### src/rtl/cpu_pkg.sv
// Shared definitions for the register file and its datapath neighbours:
// default sizes, the architectural zero-register address and the FSM encoding.
package cpu_pkg;

    localparam int DEF_DATA_W = 32;
    localparam int DEF_DEPTH  = 32;

    // Architectural zero register (hardwired to 0 when ZERO_REG=1).
    localparam int REG_ZERO   = 0;

    localparam int STATE_W    = 1;

    // CLEAR sweeps zeros through the array; RUN is normal operation.
    typedef enum logic [STATE_W-1:0] {
        ST_CLEAR = 1'b0,
        ST_RUN   = 1'b1
    } state_e;

endpackage

### src/rtl/rf_scoreboard.sv
// Per-register busy scoreboard: one flop per register, set by a reserve and
// cleared by a write-back, with the set taking priority when both target the
// same register in the same cycle. Two combinational lookup ports.
module rf_scoreboard
    import cpu_pkg::*;
#(
    parameter  int DEPTH  = DEF_DEPTH,
    localparam int ADDR_W = $clog2(DEPTH)
) (
    input  logic              clk,
    input  logic              rst,
    input  logic              set_en,
    input  logic [ADDR_W-1:0] set_addr,
    input  logic              clr_en,
    input  logic [ADDR_W-1:0] clr_addr,
    input  logic [ADDR_W-1:0] raddr1,
    input  logic [ADDR_W-1:0] raddr2,
    output logic              busy1,
    output logic              busy2
);

    logic [DEPTH-1:0] busy_q;
    logic [DEPTH-1:0] busy_d;

    // Next busy vector: apply the clear first so a same-address reserve wins.
    always_comb begin
        busy_d = busy_q;
        if (clr_en) begin
            busy_d[clr_addr] = 1'b0;
        end
        if (set_en) begin
            busy_d[set_addr] = 1'b1;
        end
    end

    // Busy flops; reset drops every pending reservation.
    always_ff @(posedge clk) begin
        if (rst) begin
            busy_q <= '0;
        end else begin
            busy_q <= busy_d;
        end
    end

    assign busy1 = busy_q[raddr1];
    assign busy2 = busy_q[raddr2];

endmodule

### src/rtl/regfile_scoreboard.sv
// Register file with a reset-time clear sweep, optional write-to-read bypass,
// optional hardwired zero register and a busy scoreboard for stall control.
// dbg_state mirrors the sweep FSM state for observation.
module regfile_scoreboard
    import cpu_pkg::*;
#(
    parameter  int DATA_W   = DEF_DATA_W,
    parameter  int DEPTH    = DEF_DEPTH,
    parameter  int BYPASS   = 1,
    parameter  int ZERO_REG = 1,
    localparam int ADDR_W   = $clog2(DEPTH)
) (
    input  logic               clk,
    input  logic               rst,
    output logic               ready,
    input  logic               we,
    input  logic [ADDR_W-1:0]  waddr,
    input  logic [DATA_W-1:0]  wdata,
    input  logic [ADDR_W-1:0]  raddr1,
    input  logic [ADDR_W-1:0]  raddr2,
    output logic [DATA_W-1:0]  rdata1,
    output logic [DATA_W-1:0]  rdata2,
    output logic               busy1,
    output logic               busy2,
    input  logic               rsv_en,
    input  logic [ADDR_W-1:0]  rsv_addr,
    input  logic [ADDR_W-1:0]  dbg_addr,
    output logic [DATA_W-1:0]  dbg_data,
    output logic [STATE_W-1:0] dbg_state
);

    localparam logic [ADDR_W-1:0] ZERO_ADDR = ADDR_W'(REG_ZERO);
    localparam logic [ADDR_W-1:0] LAST_IDX  = ADDR_W'(DEPTH - 1);

    state_e            state_q;
    logic [ADDR_W-1:0] idx_q;
    logic              ready_q;
    logic [DATA_W-1:0] mem_q [DEPTH];

    logic              we_eff;
    logic              rsv_eff;
    logic              arr_we;
    logic [ADDR_W-1:0] arr_waddr;
    logic [DATA_W-1:0] arr_wdata;
    logic              sb_busy1;
    logic              sb_busy2;

    // A port address is zero-suppressed only when the zero register is enabled.
    function automatic logic is_zero(input logic [ADDR_W-1:0] a);
        return (ZERO_REG != 0) && (a == ZERO_ADDR);
    endfunction

    // Writes and reserves only count in RUN, outside reset, and never to r0.
    assign we_eff  = ready_q && !rst && we     && !is_zero(waddr);
    assign rsv_eff = ready_q && !rst && rsv_en && !is_zero(rsv_addr);

    // Sweep FSM: walk the index over every register, then hand over to RUN.
    always_ff @(posedge clk) begin
        if (rst) begin
            state_q <= ST_CLEAR;
            idx_q   <= '0;
            ready_q <= 1'b0;
        end else begin
            case (state_q)
                ST_CLEAR: begin
                    idx_q <= idx_q + 1'b1;
                    if (idx_q == LAST_IDX) begin
                        state_q <= ST_RUN;
                        ready_q <= 1'b1;
                    end
                end
                ST_RUN: begin
                    state_q <= ST_RUN;
                end
                default: begin
                    state_q <= ST_CLEAR;
                    idx_q   <= '0;
                    ready_q <= 1'b0;
                end
            endcase
        end
    end

    // Single array write port shared between the clear sweep and write-back.
    always_comb begin
        arr_we    = 1'b0;
        arr_waddr = waddr;
        arr_wdata = wdata;
        if (!rst && state_q == ST_CLEAR) begin
            arr_we    = 1'b1;
            arr_waddr = idx_q;
            arr_wdata = '0;
        end else if (we_eff) begin
            arr_we    = 1'b1;
        end
    end

    // Register array; its only reset is the sweep above.
    always_ff @(posedge clk) begin
        if (arr_we) begin
            mem_q[arr_waddr] <= arr_wdata;
        end
    end

    // Read ports: masked until ready, r0 forced to zero, optional bypass.
    always_comb begin
        rdata1   = mem_q[raddr1];
        rdata2   = mem_q[raddr2];
        dbg_data = mem_q[dbg_addr];
        if (BYPASS != 0 && we_eff && raddr1 == waddr) begin
            rdata1 = wdata;
        end
        if (BYPASS != 0 && we_eff && raddr2 == waddr) begin
            rdata2 = wdata;
        end
        if (!ready_q || is_zero(raddr1)) begin
            rdata1 = '0;
        end
        if (!ready_q || is_zero(raddr2)) begin
            rdata2 = '0;
        end
        if (!ready_q || is_zero(dbg_addr)) begin
            dbg_data = '0;
        end
    end

    rf_scoreboard #(
        .DEPTH (DEPTH)
    ) u_scoreboard (
        .clk      (clk),
        .rst      (rst),
        .set_en   (rsv_eff),
        .set_addr (rsv_addr),
        .clr_en   (we_eff),
        .clr_addr (waddr),
        .raddr1   (raddr1),
        .raddr2   (raddr2),
        .busy1    (sb_busy1),
        .busy2    (sb_busy2)
    );

    assign busy1     = ready_q && sb_busy1;
    assign busy2     = ready_q && sb_busy2;
    assign ready     = ready_q;
    assign dbg_state = state_q;

endmodule

### config.mk
export PLATFORM = ihp-sg13g2
export DESIGN_NAME = regfile_scoreboard
export DESIGN_NICKNAME = d
export VERILOG_FILES = /design/src/rtl/cpu_pkg.sv /design/src/rtl/rf_scoreboard.sv /design/src/rtl/regfile_scoreboard.sv
export SDC_FILE = /design/constraint.sdc
export NUM_CORES = 2
export LEC_CHECK = 0
export BUFFER_PORTS_ARGS = -buffer_cell sg13g2_buf_2
export CAP_MARGIN = 15
export CORE_ASPECT_RATIO = 0.5
export CORE_MARGIN = 17
export CORE_UTILIZATION = 63
export DETAILED_ROUTE_END_ITERATION = 16
export PLACE_DENSITY = 0.83
export SETUP_SLACK_MARGIN = 0.1
export SLEW_MARGIN = 20
export SYNTH_ARGS = -nofsm -noshare
export SYNTH_HDL_FRONTEND = slang
export SYNTH_HIERARCHICAL = 1
export SYNTH_SLANG_ARGS = --single-unit
### constraint.sdc
create_clock -name clk -period 3.2 [get_ports clk]
set_clock_uncertainty 0.05 [all_clocks]
set_input_delay 0.96 -clock clk [delete_from_list [all_inputs] [get_ports clk]]
set_output_delay 0.96 -clock clk [all_outputs]
set_load 0.005 [all_outputs]
### ihp-sg13g2_excerpts/config.mk
# From ihp-sg13g2/config.mk (excerpt)
# A value set with ?= is a default, which the design's own settings replace.
export DONT_USE_CELLS += \
sg13g2_lgcp_1 \
sg13g2_sighold \
sg13g2_slgcp_1 \
sg13g2_dfrbp_2
export IO_PLACER_V ?= Metal2
export IO_PLACER_H ?= Metal3
export MIN_ROUTING_LAYER    ?= Metal2
export MAX_ROUTING_LAYER    ?= Metal5
### ihp-sg13g2_excerpts/tech.lef
# From ihp-sg13g2/lef/sg13g2_tech.lef (excerpt)
LAYER Metal2
  TYPE ROUTING ;
  DIRECTION VERTICAL ;
  PITCH 0.48 ;
  WIDTH 0.20 ;
END Metal2
LAYER Metal3
  TYPE ROUTING ;
  DIRECTION HORIZONTAL ;
  PITCH 0.42 ;
  WIDTH 0.20 ;
END Metal3
LAYER Metal4
  TYPE ROUTING ;
  DIRECTION VERTICAL ;
  PITCH 0.48 ;
  WIDTH 0.20 ;
END Metal4
LAYER Metal5
  TYPE ROUTING ;
  DIRECTION HORIZONTAL ;
  PITCH 0.42 ;
  WIDTH 0.20 ;
END Metal5
# From ihp-sg13g2/lef/sg13g2_stdcell.lef (excerpt)
SITE CoreSite
  CLASS CORE ;
  SIZE 0.48 BY 3.78 ;
END CoreSite
### ihp-sg13g2_excerpts/setRC.tcl
# From ihp-sg13g2/setRC.tcl (excerpt)
# Resistance in kohm and capacitance in pF, per um of wire. Final timing uses extracted values instead.
set_layer_rc -layer Metal2 -resistance 2.53519E-03 -capacitance 1.69121E-04
set_layer_rc -layer Metal3 -resistance 1.54329E-03 -capacitance 1.82832E-04
set_layer_rc -layer Metal4 -resistance 6.31424E-04 -capacitance 1.66454E-04
set_layer_rc -layer Metal5 -resistance 6.84051E-04 -capacitance 8.57431E-05
set_wire_rc -signal -resistance 2.07259E-03 -capacitance 1.73072E-04
set_wire_rc -clock -resistance 2.48603E-03 -capacitance 1.44812E-04
### ihp-sg13g2_excerpts/cells.lib
/* Excerpt of the cell library that the flow read, with its values unchanged. It holds, for a
   selection of cell families, the type with the most instances after synthesis. Some cells of the
   worst setup path after synthesis are included. Some of that path's arcs have their delay table,
   in full. Of an arc's conditions, only those that set its delay on the path are kept. Further
   tables are examples, with their first few index points only. Everything else is left out. */
/* ihp-sg13g2/lib/sg13g2_stdcell_typ_1p20V_25C.lib */
library (sg13g2_stdcell_typ_1p20V_25C) {
  delay_model : table_lookup;
  capacitive_load_unit (1,pf);
  leakage_power_unit : "1pW";
  time_unit : "1ns";
  voltage_unit : "1V";
  input_threshold_pct_fall : 50;
  input_threshold_pct_rise : 50;
  nom_temperature : 25;
  nom_voltage : 1.2;
  output_threshold_pct_fall : 50;
  output_threshold_pct_rise : 50;
  slew_lower_threshold_pct_fall : 20;
  slew_lower_threshold_pct_rise : 20;
  slew_upper_threshold_pct_fall : 80;
  slew_upper_threshold_pct_rise : 80;
  operating_conditions (sg13g2_stdcell_typ_1p20V_25C) {
    process : 1;
    temperature : 25;
    voltage : 1.2;
  }
  power_lut_template (POWER_7x7ds1) {
    variable_1 : input_transition_time;
    variable_2 : total_output_net_capacitance;
  }
  lu_table_template (TIMING_DELAY_7x7ds1) {
    variable_1 : input_net_transition;
    variable_2 : total_output_net_capacitance;
  }
  power_lut_template (passive_POWER_7x1ds1) {
    variable_1 : input_transition_time;
  }
  cell (sg13g2_buf_4) {
    area : 14.5152;
    pin (X) {
      direction : "output";
      function : "A";
      timing () {
        related_pin : "A";
        timing_sense : positive_unate;
        timing_type : combinational;
        cell_rise (TIMING_DELAY_7x7ds1) {
          index_1 ("0.0186, 0.0966, 0.174, 0.3294, 0.6408, 1.263, 2.5074");
          index_2 ("0.001, 0.0936, 0.156, 0.2592, 0.432, 0.72, 1.2");
          values ( \
            "0.0708627, 0.146472, 0.190494, 0.262318, 0.382614, 0.582578, 0.915767", \
            "0.112562, 0.189354, 0.233147, 0.305124, 0.425221, 0.625319, 0.958699", \
            "0.142069, 0.221334, 0.264958, 0.336668, 0.456993, 0.657009, 0.989728", \
            "0.186016, 0.270647, 0.313167, 0.384914, 0.504516, 0.704125, 1.03711", \
            "0.250398, 0.343617, 0.387176, 0.458528, 0.576566, 0.774763, 1.10751", \
            "0.343592, 0.452729, 0.497676, 0.567669, 0.685707, 0.882699, 1.21466", \
            "0.476174, 0.609273, 0.659483, 0.731131, 0.84833, 1.04444, 1.3752" \
          );
        }
      }
    }
    pin (A) {
      direction : "input";
      capacitance : 0.00370215;
      rise_capacitance : 0.0038592;
      fall_capacitance : 0.00354511;
    }
  }
  cell (sg13g2_dfrbpq_1) {
    area : 48.9888;
    cell_leakage_power : 510.516;
    pin (Q) {
      direction : "output";
      function : "IQ";
    }
    pin (CLK) {
      direction : "input";
      capacitance : 0.00276968;
      rise_capacitance : 0.00296935;
      fall_capacitance : 0.00253673;
      internal_power () {
        rise_power (passive_POWER_7x1ds1) {
          index_1 ("0.0186, 0.0966");
          values ( \
            "0.0110468, 0.0106605" \
          );
        }
      }
    }
    pin (D) {
      direction : "input";
      capacitance : 0.00141962;
      rise_capacitance : 0.00140953;
      fall_capacitance : 0.00142972;
    }
    pin (RESET_B) {
      direction : "input";
      capacitance : 0.00508666;
      rise_capacitance : 0.00509659;
      fall_capacitance : 0.00507838;
    }
    ff (IQ,IQN) {
      clear : "RESET_B'";
      clocked_on : "CLK";
      next_state : "D";
    }
  }
  cell (sg13g2_mux4_1) {
    area : 38.1024;
    cell_leakage_power : 464.975;
    pin (X) {
      direction : "output";
      function : "(A0*(!S0*!S1))+(A1*(S0*!S1))+(A2*(!S0*S1))+(A3*(S0*S1))";
      internal_power () {
        related_pin : "S1";
        rise_power (POWER_7x7ds1) {
          index_1 ("0.0186, 0.0966");
          index_2 ("0.001, 0.0234, 0.039");
          values ( \
            "0.00743647, 0.00773567, 0.00778137", \
            "0.00772987, 0.00809227, 0.00811607" \
          );
        }
      }
    }
    pin (A0) {
      direction : "input";
      capacitance : 0.0027824;
      rise_capacitance : 0.00282588;
      fall_capacitance : 0.00273892;
    }
    pin (A1) {
      direction : "input";
      capacitance : 0.00275974;
      rise_capacitance : 0.00280055;
      fall_capacitance : 0.00271894;
    }
    pin (A2) {
      direction : "input";
      capacitance : 0.00278105;
      rise_capacitance : 0.0028228;
      fall_capacitance : 0.0027393;
    }
    pin (A3) {
      direction : "input";
      capacitance : 0.00284281;
      rise_capacitance : 0.00288339;
      fall_capacitance : 0.00280222;
    }
    pin (S0) {
      direction : "input";
      capacitance : 0.00824878;
      rise_capacitance : 0.00983066;
      fall_capacitance : 0.0066669;
    }
    pin (S1) {
      direction : "input";
      capacitance : 0.00501805;
      rise_capacitance : 0.0050733;
      fall_capacitance : 0.0049628;
    }
  }
  cell (sg13g2_nand2_1) {
    area : 7.2576;
    cell_leakage_power : 81.2456;
    pin (Y) {
      direction : "output";
      function : "!(A*B)";
    }
    pin (A) {
      direction : "input";
      capacitance : 0.00288593;
      rise_capacitance : 0.00292764;
      fall_capacitance : 0.00284422;
    }
    pin (B) {
      direction : "input";
      capacitance : 0.00297812;
      rise_capacitance : 0.00309603;
      fall_capacitance : 0.0028602;
    }
  }
  cell (sg13g2_o21ai_1) {
    area : 9.072;
    cell_leakage_power : 126.64;
    pin (Y) {
      direction : "output";
      function : "!((A1+A2)*B1)";
      timing () {
        related_pin : "B1";
        timing_sense : negative_unate;
        timing_type : combinational;
        when : "(!A1 * A2)";
        cell_fall (TIMING_DELAY_7x7ds1) {
          index_1 ("0.0186, 0.0966, 0.174, 0.3294, 0.6408, 1.263, 2.5074");
          index_2 ("0.001, 0.0234, 0.039, 0.0648, 0.108, 0.18, 0.3");
          values ( \
            "0.0305325, 0.125421, 0.189685, 0.295857, 0.473533, 0.769475, 1.2627", \
            "0.0513187, 0.164905, 0.230136, 0.336448, 0.514298, 0.81075, 1.30396", \
            "0.0623565, 0.198658, 0.268314, 0.376429, 0.554242, 0.850408, 1.34397", \
            "0.0764785, 0.250706, 0.332275, 0.450627, 0.633447, 0.929889, 1.42266", \
            "0.0946925, 0.325776, 0.429484, 0.57201, 0.778373, 1.08925, 1.58432", \
            "0.116567, 0.429012, 0.565673, 0.750947, 1.00547, 1.36629, 1.89842", \
            "0.139551, 0.558188, 0.747135, 0.995308, 1.33004, 1.78661, 2.42144" \
          );
        }
      }
    }
    pin (A1) {
      direction : "input";
      capacitance : 0.00337155;
      rise_capacitance : 0.00346418;
      fall_capacitance : 0.00327892;
    }
    pin (A2) {
      direction : "input";
      capacitance : 0.0033406;
      rise_capacitance : 0.00352754;
      fall_capacitance : 0.00315366;
    }
    pin (B1) {
      direction : "input";
      capacitance : 0.00320963;
      rise_capacitance : 0.00329962;
      fall_capacitance : 0.00311964;
    }
  }
}
The excerpt's cells in the synthesized netlist
{"lib_cell": "o21ai_1", "count": 1163, "area_um2": 10550.7}
{"lib_cell": "dfrbpq_1", "count": 1063, "area_um2": 52075.1}
{"lib_cell": "nand2_1", "count": 1037, "area_um2": 7526.1}
{"lib_cell": "mux4_1", "count": 795, "area_um2": 30291.4}
{"lib_cell": "buf_4", "count": 107, "area_um2": 1553.1}
{"lib_cell": "other types (38)", "count": 1827, "area_um2": 22500.4}
{"lib_cell": "total", "count": 5992, "area_um2": 124496.9}

Worst setup path after synthesis, arc by arc
OpenSTA, ideal clock, no wires.
{"block": "synth_path_start", "path_type": "input to output", "port_arrival_ns": 0.9600}
{"lib_cell": "buf_2", "pins": "A->X", "edge_in_out": "rise->rise", "input_slew_ns": 0.0000, "fanout": 4, "output_load_pF": 0.0134, "cell_delay_ns": 0.0660}
{"lib_cell": "buf_4", "pins": "A->X", "edge_in_out": "rise->rise", "input_slew_ns": 0.0383, "fanout": 7, "output_load_pF": 0.0210, "cell_delay_ns": 0.0978}
{"lib_cell": "buf_4", "pins": "A->X", "edge_in_out": "rise->rise", "input_slew_ns": 0.0389, "fanout": 10, "output_load_pF": 0.0923, "cell_delay_ns": 0.1566}
{"lib_cell": "buf_4", "pins": "A->X", "edge_in_out": "rise->rise", "input_slew_ns": 0.1059, "fanout": 10, "output_load_pF": 0.0936, "cell_delay_ns": 0.1932}
{"lib_cell": "mux4_1", "pins": "S0->X", "edge_in_out": "rise->fall", "input_slew_ns": 0.1076, "fanout": 1, "output_load_pF": 0.0027, "cell_delay_ns": 0.2442}
{"lib_cell": "mux4_1", "pins": "A1->X", "edge_in_out": "fall->fall", "input_slew_ns": 0.0389, "fanout": 1, "output_load_pF": 0.0029, "cell_delay_ns": 0.1763}
{"lib_cell": "nand2_1", "pins": "B->Y", "edge_in_out": "fall->rise", "input_slew_ns": 0.0393, "fanout": 1, "output_load_pF": 0.0033, "cell_delay_ns": 0.0403}
{"lib_cell": "o21ai_1", "pins": "B1->Y", "edge_in_out": "rise->fall", "input_slew_ns": 0.0310, "fanout": 1, "output_load_pF": 0.0050, "cell_delay_ns": 0.0513}
{"block": "synth_capture", "arrival_ns": 1.9857, "required_ns": 2.1900, "path_slack_ns": 0.2043}

==> impl_metrics.py <==
metrics = {
    "die": {
        "die_height_um": 348,
        "die_w_um": 663,
        "ios": 161,
        "taps": 0,
        "die_area_mm2": 0.231,
        "num_rows": 82,
        "core_area_mm2": 0.195,
        "start_util": 0.639,
    },
    "worst_setup_path": {
        "crit_type": "in2out",
        "startpoint_type": "input pin",
        "cp.arrival_ps": 2750,
        "required_ps": 2190,
        "crit_fanout": 8,
        "endpoint_kind": "output pin",
    },
    "cts": {
        "clkTransAtPathRegs_ps": 20,
        "cts_buffers": 182,
        "clockBufferDepth": 4,
        "cts_root_buffer": "buf_16",
        "cts.sinks": 1063,
        "ctsHoldBuffers": 0,
        "clk_latency_ps": 450,
        "htreeDepth": 5,
        "cts_tree": "done",
    },
    "yosys": {
        "syn_area_mm2": 0.125,
        "synth_most_common_cell": "o21ai_1",
        "synth-seq-cells": 1063,
        "synthTopCellsByArea": "dfrbpq_1, mux4_1, o21ai_1, nand2_1, buf_8",
        "yosysTopAreaCellShare": 0.418,
        "synth_top_area_cell": "dfrbpq_1",
        "yosysSeqAreaShare": 0.418,
        "ys_types": 43,
        "synthTopCellsByCount": "o21ai_1, dfrbpq_1, nand2_1, mux4_1, nor2_1",
        "synth_flop_cell": "dfrbpq_1",
        "syn_inst": 5992,
        "avgSynthCellArea_um2": 20.8,
        "ys.warnings.count": 4,
    },
    "finish": {
        "nets": 8417,
        "drive_gt1_frac": 0.210,
        "utilization": 0.819,
        "syn_to_final_growth_pct": 28.2,
    },
    "routing": {
        "initialDrtViolationCount": 17500,
        "wl_per_cell_um": 68.8,
        "drc": 0,
        "vias_per_cell": 9.94,
        "antenna_left": 0,
        "first_pass_iters": 8,
        "vias": 83100,
        "routed_wl_mm": 575,
    },
    "pwr": {
        "p_leak_nw": 4210,
        "power_density_mw_per_mm2": 268,
        "vdd_drop_max_uv": 7140,
    },
    "sta": {
        "whs_ps": 272,
        "fin_crit_sh": 1.18,
        "rsz0062_at_grt": "yes",
        "tightest_slew_ps": 647,
        "max_freq_mhz": 266,
        "drv_fanout": 2,
        "finalCriticalPeriod_ps": 3760,
        "setup_viol": 95,
        "finalSetupTns_ps": -22340,
        "layout_setup_ws_ps": -563,
        "hold_violations": 0,
        "maxSlewHeadroom": 0.742,
        "slew_viol_final": 0,
    },
    "placed_design": {
        "dp_slack_ps": -632,
        "gp_congestion": 0.591,
        "hpwl_mm": 279,
        "portBuffers": 160,
    },
    "run": {
        "cap_violations": 0,
    },
    "grt": {
        "grt_max_degree": 17,
        "grt_overflow": 0,
        "gr-usage-all-layers": 0.263,
        "grt_pass1_wl_mm": 673,
        "grt_pass1_vias": 68900,
        "antenna_found_initial": 1,
    },
    "status": {
        "violations": "max-fanout violations, negative setup slack",
        "status": "finished with violations",
    },
    "hold_path": {
        "hold_class": "reg2reg",
    },
}
## per-layer routing
layer   GRT usage  vias up  routed length (um)
Metal1          -    27400                   -
Metal4      0.126     3475              155000
Metal3      0.374    15100              203000
Metal5     0.0245        -               35600
Metal2      0.557    37100              181000
## cell families (layout without fill, tap and decap cells)
family / Yosys count / count (layout) / share of synthesized area
mux: 840 / 840 / 0.250
flops: 1063 / 1063 / 0.418
simple gates: 1937 / 1937 / 0.130
xor+xnor: 14 / 14 / 0.00163
compound gates: 1391 / 1391 / 0.104
buf+inv: 745 / 2052 / 0.0967
other cells: 2 / 1065 / 0.000117
## report_power, final
| group | switching, W | internal [W] |
|---|---|---|
| Sequential | 0.00169 | 0.0201 |
| Combinational | 0.00380 | 0.00337 |
| Clock | 0.00523 | 0.00853 |
| Total | 0.0107 | 0.0320 |
## critical path: stages
cell and delay, ps:
buf_16 70, buf_16 90, buf_16 80, buf_16 70, buf_8 100, nor3_2 60, a21oi_2 120, buf_8 130
buf_16 80, buf_4 120, nand3_1 310, o21ai_1 340, buf_2 190
## cell type report
type | instances | area (um2)
Antenna cell | 2 | 10.9
Clock buffer | 187 | 8480
Clock inverter | 1 | 5.44
Fill cell | 4240 | 35200
Inverter | 25 | 156
Multi-Input combinational cell | 4182 | 61900
Sequential cell | 1063 | 52100
Tie cell | 1063 | 7710
Timing Repair Buffer | 1839 | 29200
## final timing paths
kind                               startpoint       endpoint  slack, ps  cells past startpoint
worst min-delay path            mem_q[29][14]  mem_q[29][14]        270                      2
worst max register to register          ready   mem_q[10][9]        360                      9
worst min register to register  mem_q[29][14]  mem_q[29][14]        270                      2
worst max-delay path                raddr1[0]     rdata1[15]       -560                     13
## what timing repair did
action / 4_1_cts / 5_1_grt
resized for setup: 632 / 362
endpoints found under the setup margin: 98 / 98
setup buffers: 136 / 121
pin swaps: 206 / 203
## registers in the layout, summed over array words and instances, names as in the netlist
signal,flops
idx_q,5
mem_q,1024
u_scoreboard/busy_q,32
ready,1
dbg_state,1
## layout by cell type (no fill, tap or decap), types with 5 or more instances in the layout
cell,instances
a21oi_1,38
a21oi_2,38
a221oi_1,6
a22oi_1,143
and2_1,47
and4_1,16
and4_2,14
buf_1,722
buf_16,430
buf_2,430
buf_4,153
buf_8,291
dfrbpq_1,1063
inv_1,19
inv_2,5
mux2_1,44
mux4_1,795
nand2_1,1009
nand2_2,145
nand2b_1,110
nand2b_2,7
nand3_1,62
nand4_1,21
nor2_1,193
nor2_2,125
nor2b_1,15
nor2b_2,13
nor3_1,16
nor3_2,20
nor4_1,12
nor4_2,78
o21ai_1,1163
or2_1,13
or4_1,8
tiehi,1063
xor2_1,10
## metrics by stage
step / total power [W] / cell area [um2] / instances
after floorplan: 0.0246 / 132000 / 7053
after global routing: 0.0426 / 160000 / 8360
after global placement: 0.0261 / 139000 / 7912
final: 0.0427 / 160000 / 8362
after CTS: 0.0399 / 155000 / 8239
after detailed placement: 0.0264 / 139000 / 7915
(Power assumes the default switching activity.)
